==> src/rtl/spell_pkg.sv <==
// Shared definitions for the spell memory controller and any other bus master
// that needs the same address map or state encoding.
package spell_pkg;

  typedef enum logic [1:0] {
    IDLE    = 2'd0,
    IO_ACC  = 2'd1,
    RAM_ACC = 2'd2,
    DONE    = 2'd3
  } state_e;

  localparam logic [7:0] IO_BASE_DEFAULT = 8'h20;
  localparam logic [7:0] IO_TOP_DEFAULT  = 8'h5F;
  localparam logic [7:0] ABORT_DATA      = 8'hFF;
  localparam int unsigned WAIT_W         = 4;

endpackage

==> src/rtl/spell_addr_decode.sv <==
// Combinational address decode: flags addresses inside the IO window.
module spell_addr_decode
  import spell_pkg::*;
#(
  parameter logic [7:0] IO_BASE = IO_BASE_DEFAULT,
  parameter logic [7:0] IO_TOP  = IO_TOP_DEFAULT
) (
  input  logic [7:0] addr_i,
  output logic       is_io_o
);

  assign is_io_o = (addr_i >= IO_BASE) && (addr_i <= IO_TOP);

endmodule

==> src/rtl/spell_mem_ctrl.sv <==
// CPU-side memory controller: routes one request at a time to the IO block or
// the data RAM, waits for the target's ready and aborts on a wait timeout.
module spell_mem_ctrl
  import spell_pkg::*;
#(
  parameter logic [7:0]  IO_BASE = IO_BASE_DEFAULT,
  parameter logic [7:0]  IO_TOP  = IO_TOP_DEFAULT,
  parameter int unsigned TIMEOUT = 15
) (
  input  logic       clk,
  input  logic       rst,
  input  logic       cpu_valid,
  input  logic [7:0] cpu_addr,
  input  logic [7:0] cpu_wdata,
  input  logic       cpu_write,
  output logic [7:0] cpu_rdata,
  output logic       cpu_ready,
  output logic       io_select,
  output logic       io_write,
  output logic [7:0] io_addr,
  output logic [7:0] io_data_in,
  input  logic [7:0] io_data_out,
  input  logic       io_data_ready,
  output logic       ram_select,
  output logic       ram_write,
  output logic [7:0] ram_addr,
  output logic [7:0] ram_wdata,
  input  logic [7:0] ram_rdata,
  input  logic       ram_ready,
  output logic       bus_error
);

  localparam logic [WAIT_W-1:0] TIMEOUT_CNT = WAIT_W'(TIMEOUT);

  state_e            state_q, state_d;
  logic [7:0]        addr_q, addr_d;
  logic [7:0]        wdata_q, wdata_d;
  logic              write_q, write_d;
  logic [7:0]        rdata_q, rdata_d;
  logic [WAIT_W-1:0] wait_q, wait_d;
  logic              err_q, err_d;

  logic       is_io;
  logic       tgt_ready;
  logic [7:0] tgt_rdata;

  spell_addr_decode #(
    .IO_BASE(IO_BASE),
    .IO_TOP (IO_TOP)
  ) u_decode (
    .addr_i (cpu_addr),
    .is_io_o(is_io)
  );

  // Only the currently selected target's response is looked at.
  always_comb begin
    tgt_ready = 1'b0;
    tgt_rdata = 8'h00;
    if (state_q == IO_ACC) begin
      tgt_ready = io_data_ready;
      tgt_rdata = io_data_out;
    end else if (state_q == RAM_ACC) begin
      tgt_ready = ram_ready;
      tgt_rdata = ram_rdata;
    end
  end

  always_comb begin
    state_d = state_q;
    addr_d  = addr_q;
    wdata_d = wdata_q;
    write_d = write_q;
    rdata_d = rdata_q;
    wait_d  = wait_q;
    err_d   = err_q;
    unique case (state_q)
      IDLE: begin
        if (cpu_valid) begin
          addr_d  = cpu_addr;
          wdata_d = cpu_wdata;
          write_d = cpu_write;
          wait_d  = '0;
          state_d = is_io ? IO_ACC : RAM_ACC;
        end
      end
      IO_ACC, RAM_ACC: begin
        // Ready wins over timeout when both land in the same cycle.
        if (tgt_ready) begin
          if (!write_q) rdata_d = tgt_rdata;
          state_d = DONE;
        end else if (wait_q == TIMEOUT_CNT) begin
          if (!write_q) rdata_d = ABORT_DATA;
          err_d   = 1'b1;
          state_d = DONE;
        end else begin
          wait_d = wait_q + 1'b1;
        end
      end
      DONE: state_d = IDLE;
      default: state_d = IDLE;
    endcase
  end

  always_ff @(posedge clk) begin
    if (rst) begin
      state_q <= IDLE;
      addr_q  <= 8'h00;
      wdata_q <= 8'h00;
      write_q <= 1'b0;
      rdata_q <= 8'h00;
      wait_q  <= '0;
      err_q   <= 1'b0;
    end else begin
      state_q <= state_d;
      addr_q  <= addr_d;
      wdata_q <= wdata_d;
      write_q <= write_d;
      rdata_q <= rdata_d;
      wait_q  <= wait_d;
      err_q   <= err_d;
    end
  end

  assign cpu_rdata  = rdata_q;
  assign cpu_ready  = (state_q == DONE);
  assign bus_error  = err_q;

  assign io_select  = (state_q == IO_ACC);
  assign io_write   = write_q;
  assign io_addr    = addr_q;
  assign io_data_in = wdata_q;

  assign ram_select = (state_q == RAM_ACC);
  assign ram_write  = write_q;
  assign ram_addr   = addr_q;
  assign ram_wdata  = wdata_q;

endmodule

==> config.mk <==
export PLATFORM = asap7
export DESIGN_NAME = spell_mem_ctrl
export DESIGN_NICKNAME = d
export VERILOG_FILES = /design/src/rtl/spell_pkg.sv /design/src/rtl/spell_addr_decode.sv /design/src/rtl/spell_mem_ctrl.sv
export SDC_FILE = /design/constraint.sdc
export NUM_CORES = 1
export LEC_CHECK = 0
export ABC_AREA = 1
export BUFFER_PORTS_ARGS = -buffer_cell BUFx3_ASAP7_75t_R
export CORE_ASPECT_RATIO = 0.7
export CORE_UTILIZATION = 45
export CORNER = BC
export DETAILED_ROUTE_END_ITERATION = 12
export GPL_ROUTABILITY_DRIVEN = 0
export HOLD_SLACK_MARGIN = 5.0
export PLACE_DENSITY = 0.77
export SYNTH_ARGS = -nofsm -noshare
export SYNTH_HDL_FRONTEND = slang
export SYNTH_HIERARCHICAL = 1
export SYNTH_MINIMUM_KEEP_SIZE = 0
export SYNTH_SLANG_ARGS = --single-unit
==> constraint.sdc <==
# times in ps, capacitances in fF
create_clock -name clk -period 260 [get_ports clk]
set_clock_uncertainty 10 [all_clocks]
set_input_delay 13 -clock clk [delete_from_list [all_inputs] [get_ports clk]]
set_output_delay 13 -clock clk [all_outputs]
set_load 0.5 [all_outputs]
==> asap7_excerpts/config.mk <==
# Excerpt of asap7/config.mk
# The design's config.mk overrides what is set with ?=.
export DONT_USE_CELLS          = *x1p*_ASAP7* *xp*_ASAP7*
export DONT_USE_CELLS          += SDF* ICG*
export IO_PLACER_H             ?= M4
export IO_PLACER_V             ?= M5
export MIN_ROUTING_LAYER       ?= M2
export MIN_CLK_ROUTING_LAYER   ?= M4
export MAX_ROUTING_LAYER       ?= M7
==> asap7_excerpts/tech.lef <==
# Excerpt of asap7/lef/asap7_tech_1x_201209.lef
LAYER M1
  TYPE ROUTING ;
  DIRECTION VERTICAL ;
  PITCH 0.036 ;
  WIDTH 0.018 ;
END M1
LAYER M2
  TYPE ROUTING ;
  DIRECTION HORIZONTAL ;
  WIDTH 0.018 ;
  PITCH 0.045 0.036 ;
END M2
LAYER M3
  TYPE ROUTING ;
  DIRECTION VERTICAL ;
  PITCH 0.036 ;
  WIDTH 0.018 ;
END M3
LAYER M4
  TYPE ROUTING ;
  DIRECTION HORIZONTAL ;
  PITCH 0.048 ;
  WIDTH 0.024 ;
END M4
LAYER M5
  TYPE ROUTING ;
  DIRECTION VERTICAL ;
  PITCH 0.048 ;
  WIDTH 0.024 ;
END M5
LAYER M6
  TYPE ROUTING ;
  DIRECTION HORIZONTAL ;
  PITCH 0.064 ;
  WIDTH 0.032 ;
END M6
LAYER M7
  TYPE ROUTING ;
  DIRECTION VERTICAL ;
  PITCH 0.064 ;
  WIDTH 0.032 ;
  TYPE ROUTING ;
  DIRECTION VERTICAL ;
END M7
# Excerpt of asap7/lef/asap7sc7p5t_28_R_1x_220121a.lef
SITE asap7sc7p5t
  CLASS CORE ;
  SIZE 0.054 BY 0.270 ;
END asap7sc7p5t
==> asap7_excerpts/setRC.tcl <==
# Excerpt of asap7/setRC.tcl
# kohm/um and fF/um, for estimates until the routed wires are extracted.
set_layer_rc -layer M2 -resistance 4.62311E-02 -capacitance 1.84542E-01
set_layer_rc -layer M3 -resistance 3.63251E-02 -capacitance 1.53955E-01
set_layer_rc -layer M4 -resistance 2.03083E-02 -capacitance 1.89434E-01
set_layer_rc -layer M5 -resistance 1.93005E-02 -capacitance 1.71593E-01
set_layer_rc -layer M6 -resistance 1.18619E-02 -capacitance 1.76146E-01
set_layer_rc -layer M7 -resistance 1.25311E-02 -capacitance 1.47030E-01
set_wire_rc -signal -resistance 3.23151E-02 -capacitance 1.73323E-01
set_wire_rc -clock -resistance 5.13971E-02 -capacitance 1.44549E-01
==> asap7_excerpts/cells.lib <==
/* Excerpt of the cell library that the flow read, with its values unchanged. Cells: for some kinds
   of gate, the type with the most instances after synthesis of the first run. It also covers part
   of the worst setup path after synthesis of the first run. Delay tables are given for some arcs of
   that path, cut to the rows and columns near its slews and loads. Of an arc's conditions, only
   those that set its delay on the path are kept. The other tables are samples, cut to their first
   index points. Units and nominal conditions, the same in each file, are given once. Other cells,
   attributes and tables are omitted. */
/* asap7/lib/NLDM/asap7sc7p5t_INVBUF_RVT_FF_nldm_220122.lib.gz */
library (asap7sc7p5t_INVBUF_RVT_FF_nldm_211120) {
  delay_model : table_lookup;
  capacitive_load_unit (1,ff);
  leakage_power_unit : "1pW";
  time_unit : "1ps";
  voltage_unit : "1V";
  nom_temperature : 0;
  nom_voltage : 0.77;
  operating_conditions (PVT_0P77V_0C) {
    process : 1;
    temperature : 0;
    voltage : 0.77;
  }
  lu_table_template (delay_template_7x7_x1) {
    variable_1 : input_net_transition;
    variable_2 : total_output_net_capacitance;
  }
  cell (BUFx2_ASAP7_75t_R) {
    area : 0.0729;
    leakage_power () {
      value : 86.9786;
    }
    pin (Y) {
      direction : output;
      function : "A";
      max_capacitance : 92.16;
    }
    pin (A) {
      direction : input;
      capacitance : 0.577042;
    }
  }
  cell (BUFx6f_ASAP7_75t_R) {
    area : 0.1458;
    pin (Y) {
      direction : output;
      function : "A";
      max_capacitance : 184.32;
      timing () {
        related_pin : "A";
        timing_sense : positive_unate;
        timing_type : combinational;
        cell_fall (delay_template_7x7_x1) {
          index_1 ("20, 40, 80");
          index_2 ("2.88, 5.76, 11.52, 23.04");
          values ( \
            "16.4406, 18.0847, 20.795, 25.6444", \
            "20.8547, 22.59, 25.426, 30.38", \
            "27.0463, 28.9333, 31.9833, 37.1106" \
          );
        }
      }
    }
    pin (A) {
      direction : input;
      capacitance : 1.33316;
    }
  }
  cell (INVx1_ASAP7_75t_R) {
    area : 0.04374;
    leakage_power () {
      value : 32.6162;
    }
    pin (Y) {
      direction : output;
      function : "!A";
      max_capacitance : 46.08;
    }
    pin (A) {
      direction : input;
      capacitance : 0.683716;
    }
  }
}
/* asap7/lib/NLDM/asap7sc7p5t_OA_RVT_FF_nldm_211120.lib.gz */
library (asap7sc7p5t_OA_RVT_FF_nldm_211120) {
  lu_table_template (delay_template_7x7_x1) {
    variable_1 : input_net_transition;
    variable_2 : total_output_net_capacitance;
  }
  power_lut_template (power_template_7x7_x1) {
    variable_1 : input_transition_time;
    variable_2 : total_output_net_capacitance;
  }
  cell (OA211x2_ASAP7_75t_R) {
    area : 0.11664;
    leakage_power () {
      value : 109.87;
    }
    pin (Y) {
      direction : output;
      function : "(A1 * B * C) + (A2 * B * C)";
      max_capacitance : 92.16;
      internal_power () {
        related_pin : "C";
        when : "(!A1 * A2 * B)";
        rise_power (power_template_7x7_x1) {
          index_1 ("5, 10, 20");
          index_2 ("1.44, 2.88");
          values ( \
            "0.241871, 0.248194", \
            "0.239628, 0.245737", \
            "0.236844, 0.242005" \
          );
        }
      }
    }
    pin (A1) {
      direction : input;
      capacitance : 0.541166;
    }
    pin (A2) {
      direction : input;
      capacitance : 0.570419;
    }
    pin (B) {
      direction : input;
      capacitance : 0.437017;
    }
    pin (C) {
      direction : input;
      capacitance : 0.447261;
    }
  }
  cell (OAI21x1_ASAP7_75t_R) {
    area : 0.11664;
    pin (Y) {
      direction : output;
      function : "(!A1 * !A2) + (!B)";
      max_capacitance : 46.08;
      timing () {
        related_pin : "B";
        timing_sense : negative_unate;
        timing_type : combinational;
        when : "(!A1 * A2)";
        cell_fall (delay_template_7x7_x1) {
          index_1 ("10, 20, 40");
          index_2 ("2.88, 5.76");
          values ( \
            "12.2977, 18.1639", \
            "15.2334, 21.1872", \
            "19.3571, 26.8192" \
          );
        }
      }
    }
    pin (A1) {
      direction : input;
      capacitance : 1.23921;
    }
    pin (A2) {
      direction : input;
      capacitance : 1.07892;
    }
    pin (B) {
      direction : input;
      capacitance : 1.37889;
    }
  }
}
/* asap7/lib/NLDM/asap7sc7p5t_SIMPLE_RVT_FF_nldm_211120.lib.gz */
library (asap7sc7p5t_SIMPLE_RVT_FF_nldm_250407) {
  lu_table_template (delay_template_7x7) {
    variable_1 : input_net_transition;
    variable_2 : total_output_net_capacitance;
  }
  cell (AND2x4_ASAP7_75t_R) {
    area : 0.1458;
    pin (Y) {
      direction : output;
      function : "(A * B)";
      max_capacitance : 184.32;
      timing () {
        related_pin : "A";
        timing_sense : positive_unate;
        timing_type : combinational;
        cell_fall (delay_template_7x7) {
          index_1 ("5, 10, 20");
          index_2 ("2.88, 5.76");
          values ( \
            "14.2719, 16.503", \
            "15.9704, 18.202", \
            "19.2737, 21.5035" \
          );
        }
      }
    }
    pin (A) {
      direction : input;
      capacitance : 1.12829;
    }
    pin (B) {
      direction : input;
      capacitance : 1.0873;
    }
  }
  cell (NAND2x1_ASAP7_75t_R) {
    area : 0.08748;
    cell_leakage_power : 73.0228;
    leakage_power () {
      value : 73.0228;
    }
    pin (Y) {
      direction : output;
      function : "(!A) + (!B)";
      max_capacitance : 46.08;
    }
    pin (A) {
      direction : input;
      capacitance : 1.07898;
    }
    pin (B) {
      direction : input;
      capacitance : 1.08055;
    }
  }
  cell (NOR2x2_ASAP7_75t_R) {
    area : 0.1458;
    pin (Y) {
      direction : output;
      function : "(!A * !B)";
      max_capacitance : 92.16;
      timing () {
        related_pin : "B";
        timing_sense : negative_unate;
        timing_type : combinational;
        cell_fall (delay_template_7x7) {
          index_1 ("10, 20, 40");
          index_2 ("2.88, 5.76, 11.52");
          values ( \
            "9.18673, 12.7118, 19.545", \
            "11.553, 15.7468, 22.679", \
            "14.6501, 20.1329, 28.7236" \
          );
        }
      }
    }
    pin (A) {
      direction : input;
      capacitance : 2.10831;
    }
    pin (B) {
      direction : input;
      capacitance : 2.22658;
    }
  }
}
/* asap7/lib/NLDM/asap7sc7p5t_SEQ_RVT_FF_nldm_220123.lib */
library (asap7sc7p5t_SEQ_RVT_FF_nldm_220123) {
  power_lut_template (passive_power_template_7x1) {
    variable_1 : input_transition_time;
  }
  cell (DFFHQNx1_ASAP7_75t_R) {
    area : 0.2916;
    leakage_power () {
      value : 150.698;
    }
    pin (QN) {
      direction : output;
      function : "IQN";
      max_capacitance : 46.08;
    }
    pin (CLK) {
      direction : input;
      capacitance : 0.52201;
      internal_power () {
        when : "(!D * !QN)";
        fall_power (passive_power_template_7x1) {
          index_1 ("5, 10, 20");
          values ( \
            "0.729938, 0.724046, 0.718802" \
          );
        }
      }
    }
    pin (D) {
      direction : input;
      capacitance : 0.62135;
    }
    ff (IQN,IQNN) {
      clocked_on : "CLK";
      next_state : "!D";
    }
  }
}
Word level (Yosys, flattened, before mapping)

Cells that the tools add are included.

Logic and storage cells: 48
Output and inout port bits: 46
Input bits: 38
Register bits: 32

Bitwise gates (word level): 1
Multiplexer cells: 17
Equality and inequality tests: 10
Magnitude comparators: 2
$add $sub $neg: 1
Reductions and logical operators: 10

Operator list:

| operator              | number |
|---|---|
| $mux W8               | 6 |
| $mux W4               | 3 |
| $ne A2 B2 Y1 const B  | 5 |
| $ge A8 B6 Y1 const B  | 1 |
| $le A8 B7 Y1 const B  | 1 |
| $mux W2               | 4 |
| $pmux W4 S2           | 1 |
| $reduce_and A4 Y1     | 2 |
| $pmux W2 S3           | 1 |
| $add A4 B1 Y4 const B | 1 |
| $eq A2 B2 Y1 const B  | 2 |
| $eq A4 B4 Y1 const B  | 1 |
| $reduce_and A2 Y1     | 2 |
| $reduce_bool A2 Y1    | 2 |
| $ne A3 B3 Y1 const B  | 1 |
| $reduce_and A3 Y1     | 1 |
| $eq A2 B1 Y1 const B  | 1 |
| $logic_not A2 Y1      | 1 |
| $mux W1               | 2 |
| $reduce_or A2 Y1      | 1 |
| $logic_and A1 B1 Y1   | 1 |
| $not A1 Y1            | 1 |

Logic depth before layout (Yosys ltp)

Gate-level depths: netlist of the first run.

Depth in word-level cells: 5
Gate-level depth with buffers: 8
Mapped depth without buffers: 8

Cells and area by module

Netlist of the first run, hierarchy kept.

By module, submodules not included:

| module            | seq. area each (µm²) | cells an instance | area an instance (µm²) | instances |
|---|---|---|---|---|
| spell_mem_ctrl    | 9.331                | 225               | 27.410                 | 1 |
| spell_addr_decode | 0.000                | 6                 | 0.467                  | 1 |

Worst setup path before layout of the first run

Ideal clock, no wire load.

Path type: register to register
Start: reg state_q[0]
End: reg rdata_q[6], in the netlist cpu_rdata[6]
Stages on the path, launching flop included: 9
Data arrival time: 180.0 ps
Data required time: 234.6 ps
Library setup time: 15.4 ps
Slack: 54.6 ps
Clock period less this slack: 205.4 ps
Path buffers: 1
Path through: DFFHQNx1 -> INVx4 -> NOR2x2 -> NOR2x2 -> NOR2x2 -> OAI21x1 -> BUFx6f -> AND2x4 -> NOR2x2

Cells in the longest elaborated chain, start to end: 5
Elaborated cells between the ends (all ways): 12
Classes of those cells: eq/ne: 3; mux: 6; reduce/logical: 3

RTL lines:

| element                                                       | RTL line              | text |
|---|---|---|
| start: declaration                                            | spell_mem_ctrl.sv:35  | `state_e state_q, state_d;` |
| start signal: assignment                                      | spell_mem_ctrl.sv:114 | `state_q <= state_d;` |
| $eq A2 B2 Y1 (*)                                              | n/a                   |  |
| net ram_select                                                | spell_mem_ctrl.sv:24  | `output logic ram_select,` |
| $mux W1 / $mux W8 (equally long branches)                     | spell_mem_ctrl.sv:62  | `end else if (state_q == RAM_ACC) begin` |
| $mux W1 / $mux W8 (equally long branches)                     | spell_mem_ctrl.sv:59  | `if (state_q == IO_ACC) begin` |
| $ne A2 B2 Y1 (no line), or another cell as far along          | n/a                   |  |
| $reduce_and A4 Y1 (no line) / $mux W8 (equally long branches) | n/a                   |  |
| end signal: assignment                                        | spell_mem_ctrl.sv:118 | `rdata_q <= rdata_d;` |
| end: declaration                                              | spell_mem_ctrl.sv:39  | `logic [7:0] rdata_q, rdata_d;` |

Mark *: on every way through the listed nets, which the timed path passes. The rest lies on a longest branch. The select of a mux whose other input is x is not followed.
A chain may end at the register's enable or synchronous reset.

Final worst setup path of the first run

Start: reg state_q[1]
End: reg wait_q[0]

Cells in the longest elaborated chain, start to end: 5
Elaborated cells between the ends (all ways): 12
Classes of those cells: eq/ne: 5; mux: 3; reduce/logical: 4

RTL lines:

| element                     | RTL line                                   | text |
|---|---|---|
| $eq A2 B2 Y1                | spell_mem_ctrl.sv:62, spell_mem_ctrl.sv:76 |  |
| $mux W1                     | spell_mem_ctrl.sv:62                       |  |
| $mux W1                     | spell_mem_ctrl.sv:59                       |  |
| $ne A2 B2 Y1 (no line)      | n/a                                        |  |
| $reduce_and A4 Y1 (no line) | n/a                                        |  |
| end signal: assignment      | spell_mem_ctrl.sv:119                      | `wait_q <= wait_d;` |
| end: declaration            | spell_mem_ctrl.sv:40                       | `logic [WAIT_W-1:0] wait_q, wait_d;` |

Several ways; a longest one is shown, not always the timed one.

The excerpt's cells in the synthesized netlist of the first run

Cells by type:

| library cell                  | number | area of all instances (µm²) |
|---|---|---|
| INVx1                         | 39     | 1.706 |
| DFFHQNx1                      | 32     | 9.331 |
| BUFx2                         | 25     | 1.822 |
| NAND2x1                       | 20     | 1.750 |
| OA211x2                       | 17     | 1.983 |
| OAI21x1                       | 16     | 1.866 |
| NOR2x2                        | 5      | 0.729 |
| AND2x4                        | 2      | 0.292 |
| BUFx6f                        | 1      | 0.146 |
| types not in the excerpt (14) | 74     | 8.252 |
| total                         | 231    | 27.877 |

Cell delays on the worst setup path before layout of the first run

Ideal clock, no wire load.

Path type: register to register
Clock arrival at the launching flip-flop: 0.0 ps

Arcs:

| library cell | pins      | edge in and out | input transition (ps) | fanout | output load (fF) | arc delay (ps) |
|---|---|---|---|---|---|---|
| DFFHQNx1     | CLK -> QN | rise -> rise    | 0.0                   | 4      | 6.11             | 51.1 |
| INVx4        | A -> Y    | rise -> fall    | 43.9                  | 2      | 2.92             | 9.2 |
| NOR2x2       | B -> Y    | fall -> rise    | 12.0                  | 10     | 11.55            | 21.6 |
| NOR2x2       | B -> Y    | rise -> fall    | 39.8                  | 8      | 9.93             | 26.3 |
| NOR2x2       | B -> Y    | fall -> rise    | 32.9                  | 1      | 1.38             | 10.6 |
| OAI21x1      | B -> Y    | rise -> fall    | 13.7                  | 7      | 4.66             | 17.0 |
| BUFx6f       | A -> Y    | fall -> fall    | 25.8                  | 10     | 10.84            | 21.8 |
| AND2x4       | A -> Y    | fall -> fall    | 13.1                  | 1      | 2.11             | 16.4 |
| NOR2x2       | A -> Y    | fall -> rise    | 6.3                   | 1      | 0.62             | 6.0 |

Data arrival time: 180.0 ps
Data required time: 234.6 ps
Slack: 54.6 ps

==> flow_metrics.tcl, run 1 <==
set metrics [dict create \
    p_per_area_mw_per_mm2 21900 \
    wl_m4_um 69 \
    die_area_um2 97.93 \
    synth_nets 269 \
    cp_cell_sequence "INVx1 -> NAND3x1 -> NAND2x1 -> INVx1 -> NAND2x1 -> OAI21x1 -> AOI21x1 -> BUFx2" \
    synth_top_area_cell "DFFHQNx1" \
    regArea_um2 9.331 \
    slew_headroom 0.5922 \
    power.leakage_nw 26.48 \
    status "completed" \
    grt_start_max_net_pins 25 \
    period_minus_slack_ps 236.2 \
    fp.coreArea_um2 60.54 \
    fin_total_pwr_uw 866.3 \
    crit_path_end_kind "flip-flop" \
    ir_drop_mv 5.551 \
    r2r.worst_path.cells 8 \
    drt_wl_total_um 636 \
    crit_end "wait_q[0]" \
    clk_path_buf_depth 2 \
    final.setup.worst_slack_ps 23.77 \
    utilization 0.6534 \
    critPathSlowestCell "DFFHQNx1" \
    drv_slew 0 \
    via_per_inst 6.055 \
    dr.pass1.iters 2 \
    fp.dieH_um 8.585 \
    m3_wirelength_um 285 \
    synth.distinct_cells 23 \
    ys_ff_latch 32 \
    fin_crit_sh 0.9086 \
    cp.arrival_ps 256 \
    start_util 0.4605 \
    grt_pass1_vias 2309 \
    fillers 337 \
    yosysSeqAreaShare 0.3347 \
    ys_warn_count 33 \
    num_antenna_cells 0 \
    drt-wirelength-per-cell_um 1.586 \
    required_ps 280 \
    hpwl_um 453.8 \
    drt_first_iter_violations 32 \
    start_kind "flip-flop" \
    ios 84 \
    path_clk_slew_ps 21 \
    m2_length_um 250 \
    tritoncts "done" \
    tns_ps 0 \
    die_w_um 11.41 \
    synthCells 231 \
    grt_use_total 0.07946 \
    max_freq_mhz 4233 \
    rows 24 \
    overflow 0 \
    pre_cts_ws_ps 9.225 \
    crit_fanout 10 \
    clock-sinks 32 \
    synth_area_um2 27.88 \
    grt_pass1_wl_um 1033 \
    hp-class "input port to flip-flop" \
    io_buffers 83 \
    drc 0 \
    final_cell_count_no_fill 401 \
    nets 391 \
    drive_gt1_frac 0.5297 \
    tightest_slew_ps 130.5 \
    synth.area.top_cells "DFFHQNx1 33%, OA211x2 7.1%, OAI21x1 6.7%" \
    post_synth.cell_area_avg_um2 0.1207 \
    startpoint "state_q[1]" \
    htree_num_levels 2 \
    cts_root_buf "BUFx2" \
    clkLatencyLatePin_ps 37 \
    antenna_left 0 \
    synth_top_area_frac 0.3347 \
    finalHoldViolCount 0 \
    drv_cap 0 \
    crit_type "flip-flop to flip-flop" \
    multiInputGateArea_um2 14.32 \
    critPathMaxStageDelay_ps 54 \
    vias 2428 \
    rsz0062_at_grt "false" \
    dpl.cell_count 338 \
    numCtsBuffers 5 \
    rrSetupSlack_ps 24 \
    area_growth_pct 41.89 \
    rr_startpoint "state_q[1]" \
    r2r_end "wait_q[0]" \
    setup-violations-final 0 \
]
==> worst min path at each step <==
stage | from | endpoint | slack, ps | cells past startpoint
after floorplan | rst | state_q[0] | 18 | 2
after global placement | rst | wait_q[0] | 17 | 2
after detailed placement | rst | state_q[0] | 17 | 2
after CTS | cpu_addr[6] | io_addr[6] | 6 | 3
after global routing | cpu_valid | state_q[1] | 7 | 5
final | cpu_valid | state_q[1] | 9 | 5
==> routing by layer <==
metal / part of all wire / track usage / vias up
M7: 0 / 0 / -
M6: 0 / 0 / 0
M5: 0.047 / 0.03038 / 0
M4: 0.11 / 0.03818 / 54
M3: 0.45 / 0.1436 / 157
M2: 0.39 / 0.1769 / 1231
M1: - / - / 986
==> sequential cells by signal, summed over array words and instances, names as in the netlist <==
register / count
wait_q: 4
io_write: 1
io_data_in: 8
state_q: 2
cpu_rdata: 8
bus_error: 1
io_addr: 8
==> Yosys cell counts <==
master / count
BUFx2: 25
OA211x2: 17
NOR2x2: 5
INVx2: 3
INVx4: 1
NOR2x1: 12
OR4x1: 17
OR3x1: 1
AND2x2: 7
BUFx3: 2
AOI22x1: 9
INVx1: 39
BUFx4f: 1
NAND2x1: 20
AND3x1: 1
XNOR2x2: 1
AND2x4: 2
NAND3x1: 9
DFFHQNx1: 32
OAI21x1: 16
AOI21x1: 9
NOR3x1: 1
BUFx6f: 1
==> through the flow <==
| stage | area, µm² | hold slack, ps |
|---|---|---|
| 2_1_floorplan | 27.88 | 17.91 |
| 3_3_place_gp | 34.72 | 16.78 |
| 3_5_place_dp | 34.72 | 16.82 |
| 4_1_cts | 39.10 | 5.602 |
| 5_1_grt | 39.56 | 7.052 |
| 6_report | 39.56 | 8.544 |
==> report_power, final <==
group | switching (mW) | total, mW | internal (mW)
sequential | 0.0250 | 0.280 | 0.255
combinational | 0.235 | 0.480 | 0.245
clock | 0.0618 | 0.106 | 0.0444
==> cell type report <==
| class | instances | area share |
|---|---|---|
| multi-input cells | 127 | 0.3620 |
| repair buffers | 144 | 0.3019 |
| flip-flops and latches | 32 | 0.2359 |
| inverters | 43 | 0.04976 |
| well taps | 48 | 0.03539 |
| clock buffers | 7 | 0.01511 |
==> cell families (layout without fill, tap and decap cells) <==
logic type | after synthesis | in the layout | share of synthesized area
compound gates | 51 | 51 | 0.2228
xor+xnor | 1 | 1 | 0.005753
buf+inv | 72 | 194 | 0.1517
flops | 32 | 32 | 0.3347
simple gates | 75 | 75 | 0.2850
==> layout by cell type (no fill, tap or decap) <==
cell type,n
AND2x2,7
AND2x4,2
AND3x1,1
AOI21x1,9
AOI22x1,9
BUFx2,58
BUFx3,89
BUFx4f,2
BUFx6f,2
DFFHQNx1,32
INVx1,39
INVx2,3
INVx4,1
NAND2x1,20
NAND3x1,9
NOR2x1,12
NOR2x2,5
NOR3x1,1
OA211x2,17
OAI21x1,16
OR3x1,1
OR4x1,17
XNOR2x2,1
==> worst max-delay path, delay by kind of cell, from the launching register on <==
family	cells	cell delay [ps]
flip-flops	1	54
AND/OR/NAND/NOR	3	67
buffers and inverters	3	77
AO/OA/AOI/OAI	2	21
==> repair_timing <==
item	4_1_cts	5_1_grt
resized for setup	0	0
hold buffers	52	1
endpoints found under the setup margin	0	1
endpoints found under the hold margin	30	1
setup buffers	0	3
(Power assumes the default switching activity.)
==> run 2, diff against run 1 <==
- clock period: 260 -> 270 ps (I/O delays scaled with it)
==> run 2 against run 1 <==
  * Worst setup slack worse by 6.9 ps
  * Worst hold slack worse by 2.8 ps
  * Largest cell class unchanged
  * Via count down 1.6%
  * Cell area down 0.26%
  * Core utilization down 0.17 points
==> flow_metrics.tcl, run 2 (same netlist as run 1, synthesis figures left out) <==
set metrics [dict create \
    rsz0062_at_grt "false" \
    io_buffers 83 \
    finalHoldViolCount 0 \
    power.leakage_nw 26.07 \
    clock-sinks 32 \
    hp-class "input port to flip-flop" \
    overflow 0 \
    tightest_slew_ps 120.2 \
    fp.dieH_um 8.585 \
    cts_root_buf "BUFx2" \
    critPathSlowestCell "DFFHQNx1" \
    numCtsBuffers 5 \
    ctsHoldBuffers 52 \
    worst-path-buf-inv 1 \
    drv_cap 0 \
    nets 387 \
    die_w_um 11.41 \
    status "completed" \
    antenna_left 0 \
    m3_usage 0.1452 \
    drt_wl_total_um 648 \
    final_cell_count_no_fill 398 \
    fin_crit_sh 0.9376 \
    rows 24 \
    final_common_cell "BUFx3" \
    critPathMaxStageDelay_ps 58 \
    drt_first_iter_violations 60 \
    area_growth_pct 41.53 \
    postCtsSetupBuffers 0 \
    drc 0 \
    crit_type "flip-flop to flip-flop" \
    grt_use_total 0.08258 \
    tritoncts "done" \
    num_antenna_cells 0 \
    post_cts_resize_count 0 \
    drive_gt1_frac 0.5257 \
    crit_family "simple AND/OR/NAND/NOR gates" \
    setup-violations-final 0 \
    slew_headroom 0.6243 \
    final_cell_mix "88 x BUFx3, 57 x BUFx2, 39 x INVx1" \
    ios 84 \
    gr-usage-m4 0.03336 \
    grt_start_max_net_pins 24 \
    p_per_area_mw_per_mm2 22000 \
    fp.coreArea_um2 60.54 \
    clk_path_buf_depth 2 \
    dr.pass1.iters 3 \
    crit_path_end_kind "flip-flop" \
    htree_num_levels 2 \
    tns_ps 0 \
    start_util 0.4605 \
    max_freq_mhz 3950 \
    start_kind "flip-flop" \
    via_per_inst 6.000 \
    path_common_cell "NOR2x2" \
    path_clk_slew_ps 24 \
    vias 2388 \
    drt-wirelength-per-cell_um 1.628 \
    drv_slew 0 \
    required_ps 289 \
    ir_drop_mv 6.948 \
    cp.arrival_ps 272 \
    die_area_um2 97.93 \
    period_minus_slack_ps 253.2 \
    cp_cell_sequence "INVx4 -> NOR2x2 -> NOR2x2 -> NOR2x2 -> OAI21x1 -> AND2x2 -> NOR2x1" \
    hpwl_um 464.1 \
    crit_fanout 20 \
    grt_pass1_vias 2400 \
    grt_pass1_wl_um 1075 \
    dpl.cell_count 338 \
    grt_use_m2 0.1878 \
    clkLatencyLatePin_ps 37 \
    grt_busiest_layer "M2" \
]
[run 2: cell types whose count changed in the layout (fill, tap and decap cells not counted), sizes merged]
| cell | before | now |
|---|---|---|
| BUF | 151 | 148 |
[run 2: metrics by stage]
stage	power, mW	area, µm²	util	hold slack [ps]	setup WS, ps
3_3_place_gp	0.6837	34.72	0.5735	17.40	21.13
2_1_floorplan	0.5856	27.88	-	18.41	64.59
4_1_cts	0.8702	39.45	0.6517	5.256	16.83
5_1_grt	0.8968	39.45	0.6517	5.961	5.774
3_5_place_dp	0.6866	34.72	0.5735	17.28	16.46
6_report	0.8679	39.45	0.6517	5.705	16.85
[run 2: tightest hold or removal path, delay by kind of cell]
kind / cells / cell delay [ps]
buffers and inverters: 1 / 12
AO/OA/AOI/OAI: 1 / 16
AND/OR/NAND/NOR: 1 / 12
[run 2: worst paths after layout]
path / startpoint / to / slack [ps] / depth (start not counted)
setup reg to reg: state_q[0] / cpu_rdata[1] / 17 / 7
setup / recovery: state_q[0] / cpu_rdata[1] / 17 / 7
hold / removal: cpu_addr[6] / io_addr[6] / 6 / 3
hold reg to reg: cpu_rdata[4] / cpu_rdata[4] / 39 / 2
[run 2: layer usage]
layer / wire [µm] / vias up
M1: - / 979
M2: 257 / 1212
M3: 285 / 150
M5: 41 / 0
M7: 0 / -
M6: 0 / 0
M4: 63 / 47
[run 2: final cells by class]
type	instances	area [µm²]
clock buffer	8	0.9477
tap	48	1.400
multi-input combinational	127	14.32
timing repair buffer	140	11.49
fill	329	21.08
sequential	32	9.331
inverter	43	1.968
[run 2: where the power goes]
part / switching, mW / internal, mW
registers: 0.0240 / 0.246
clock network: 0.0636 / 0.0836
logic: 0.224 / 0.227
total: 0.312 / 0.556
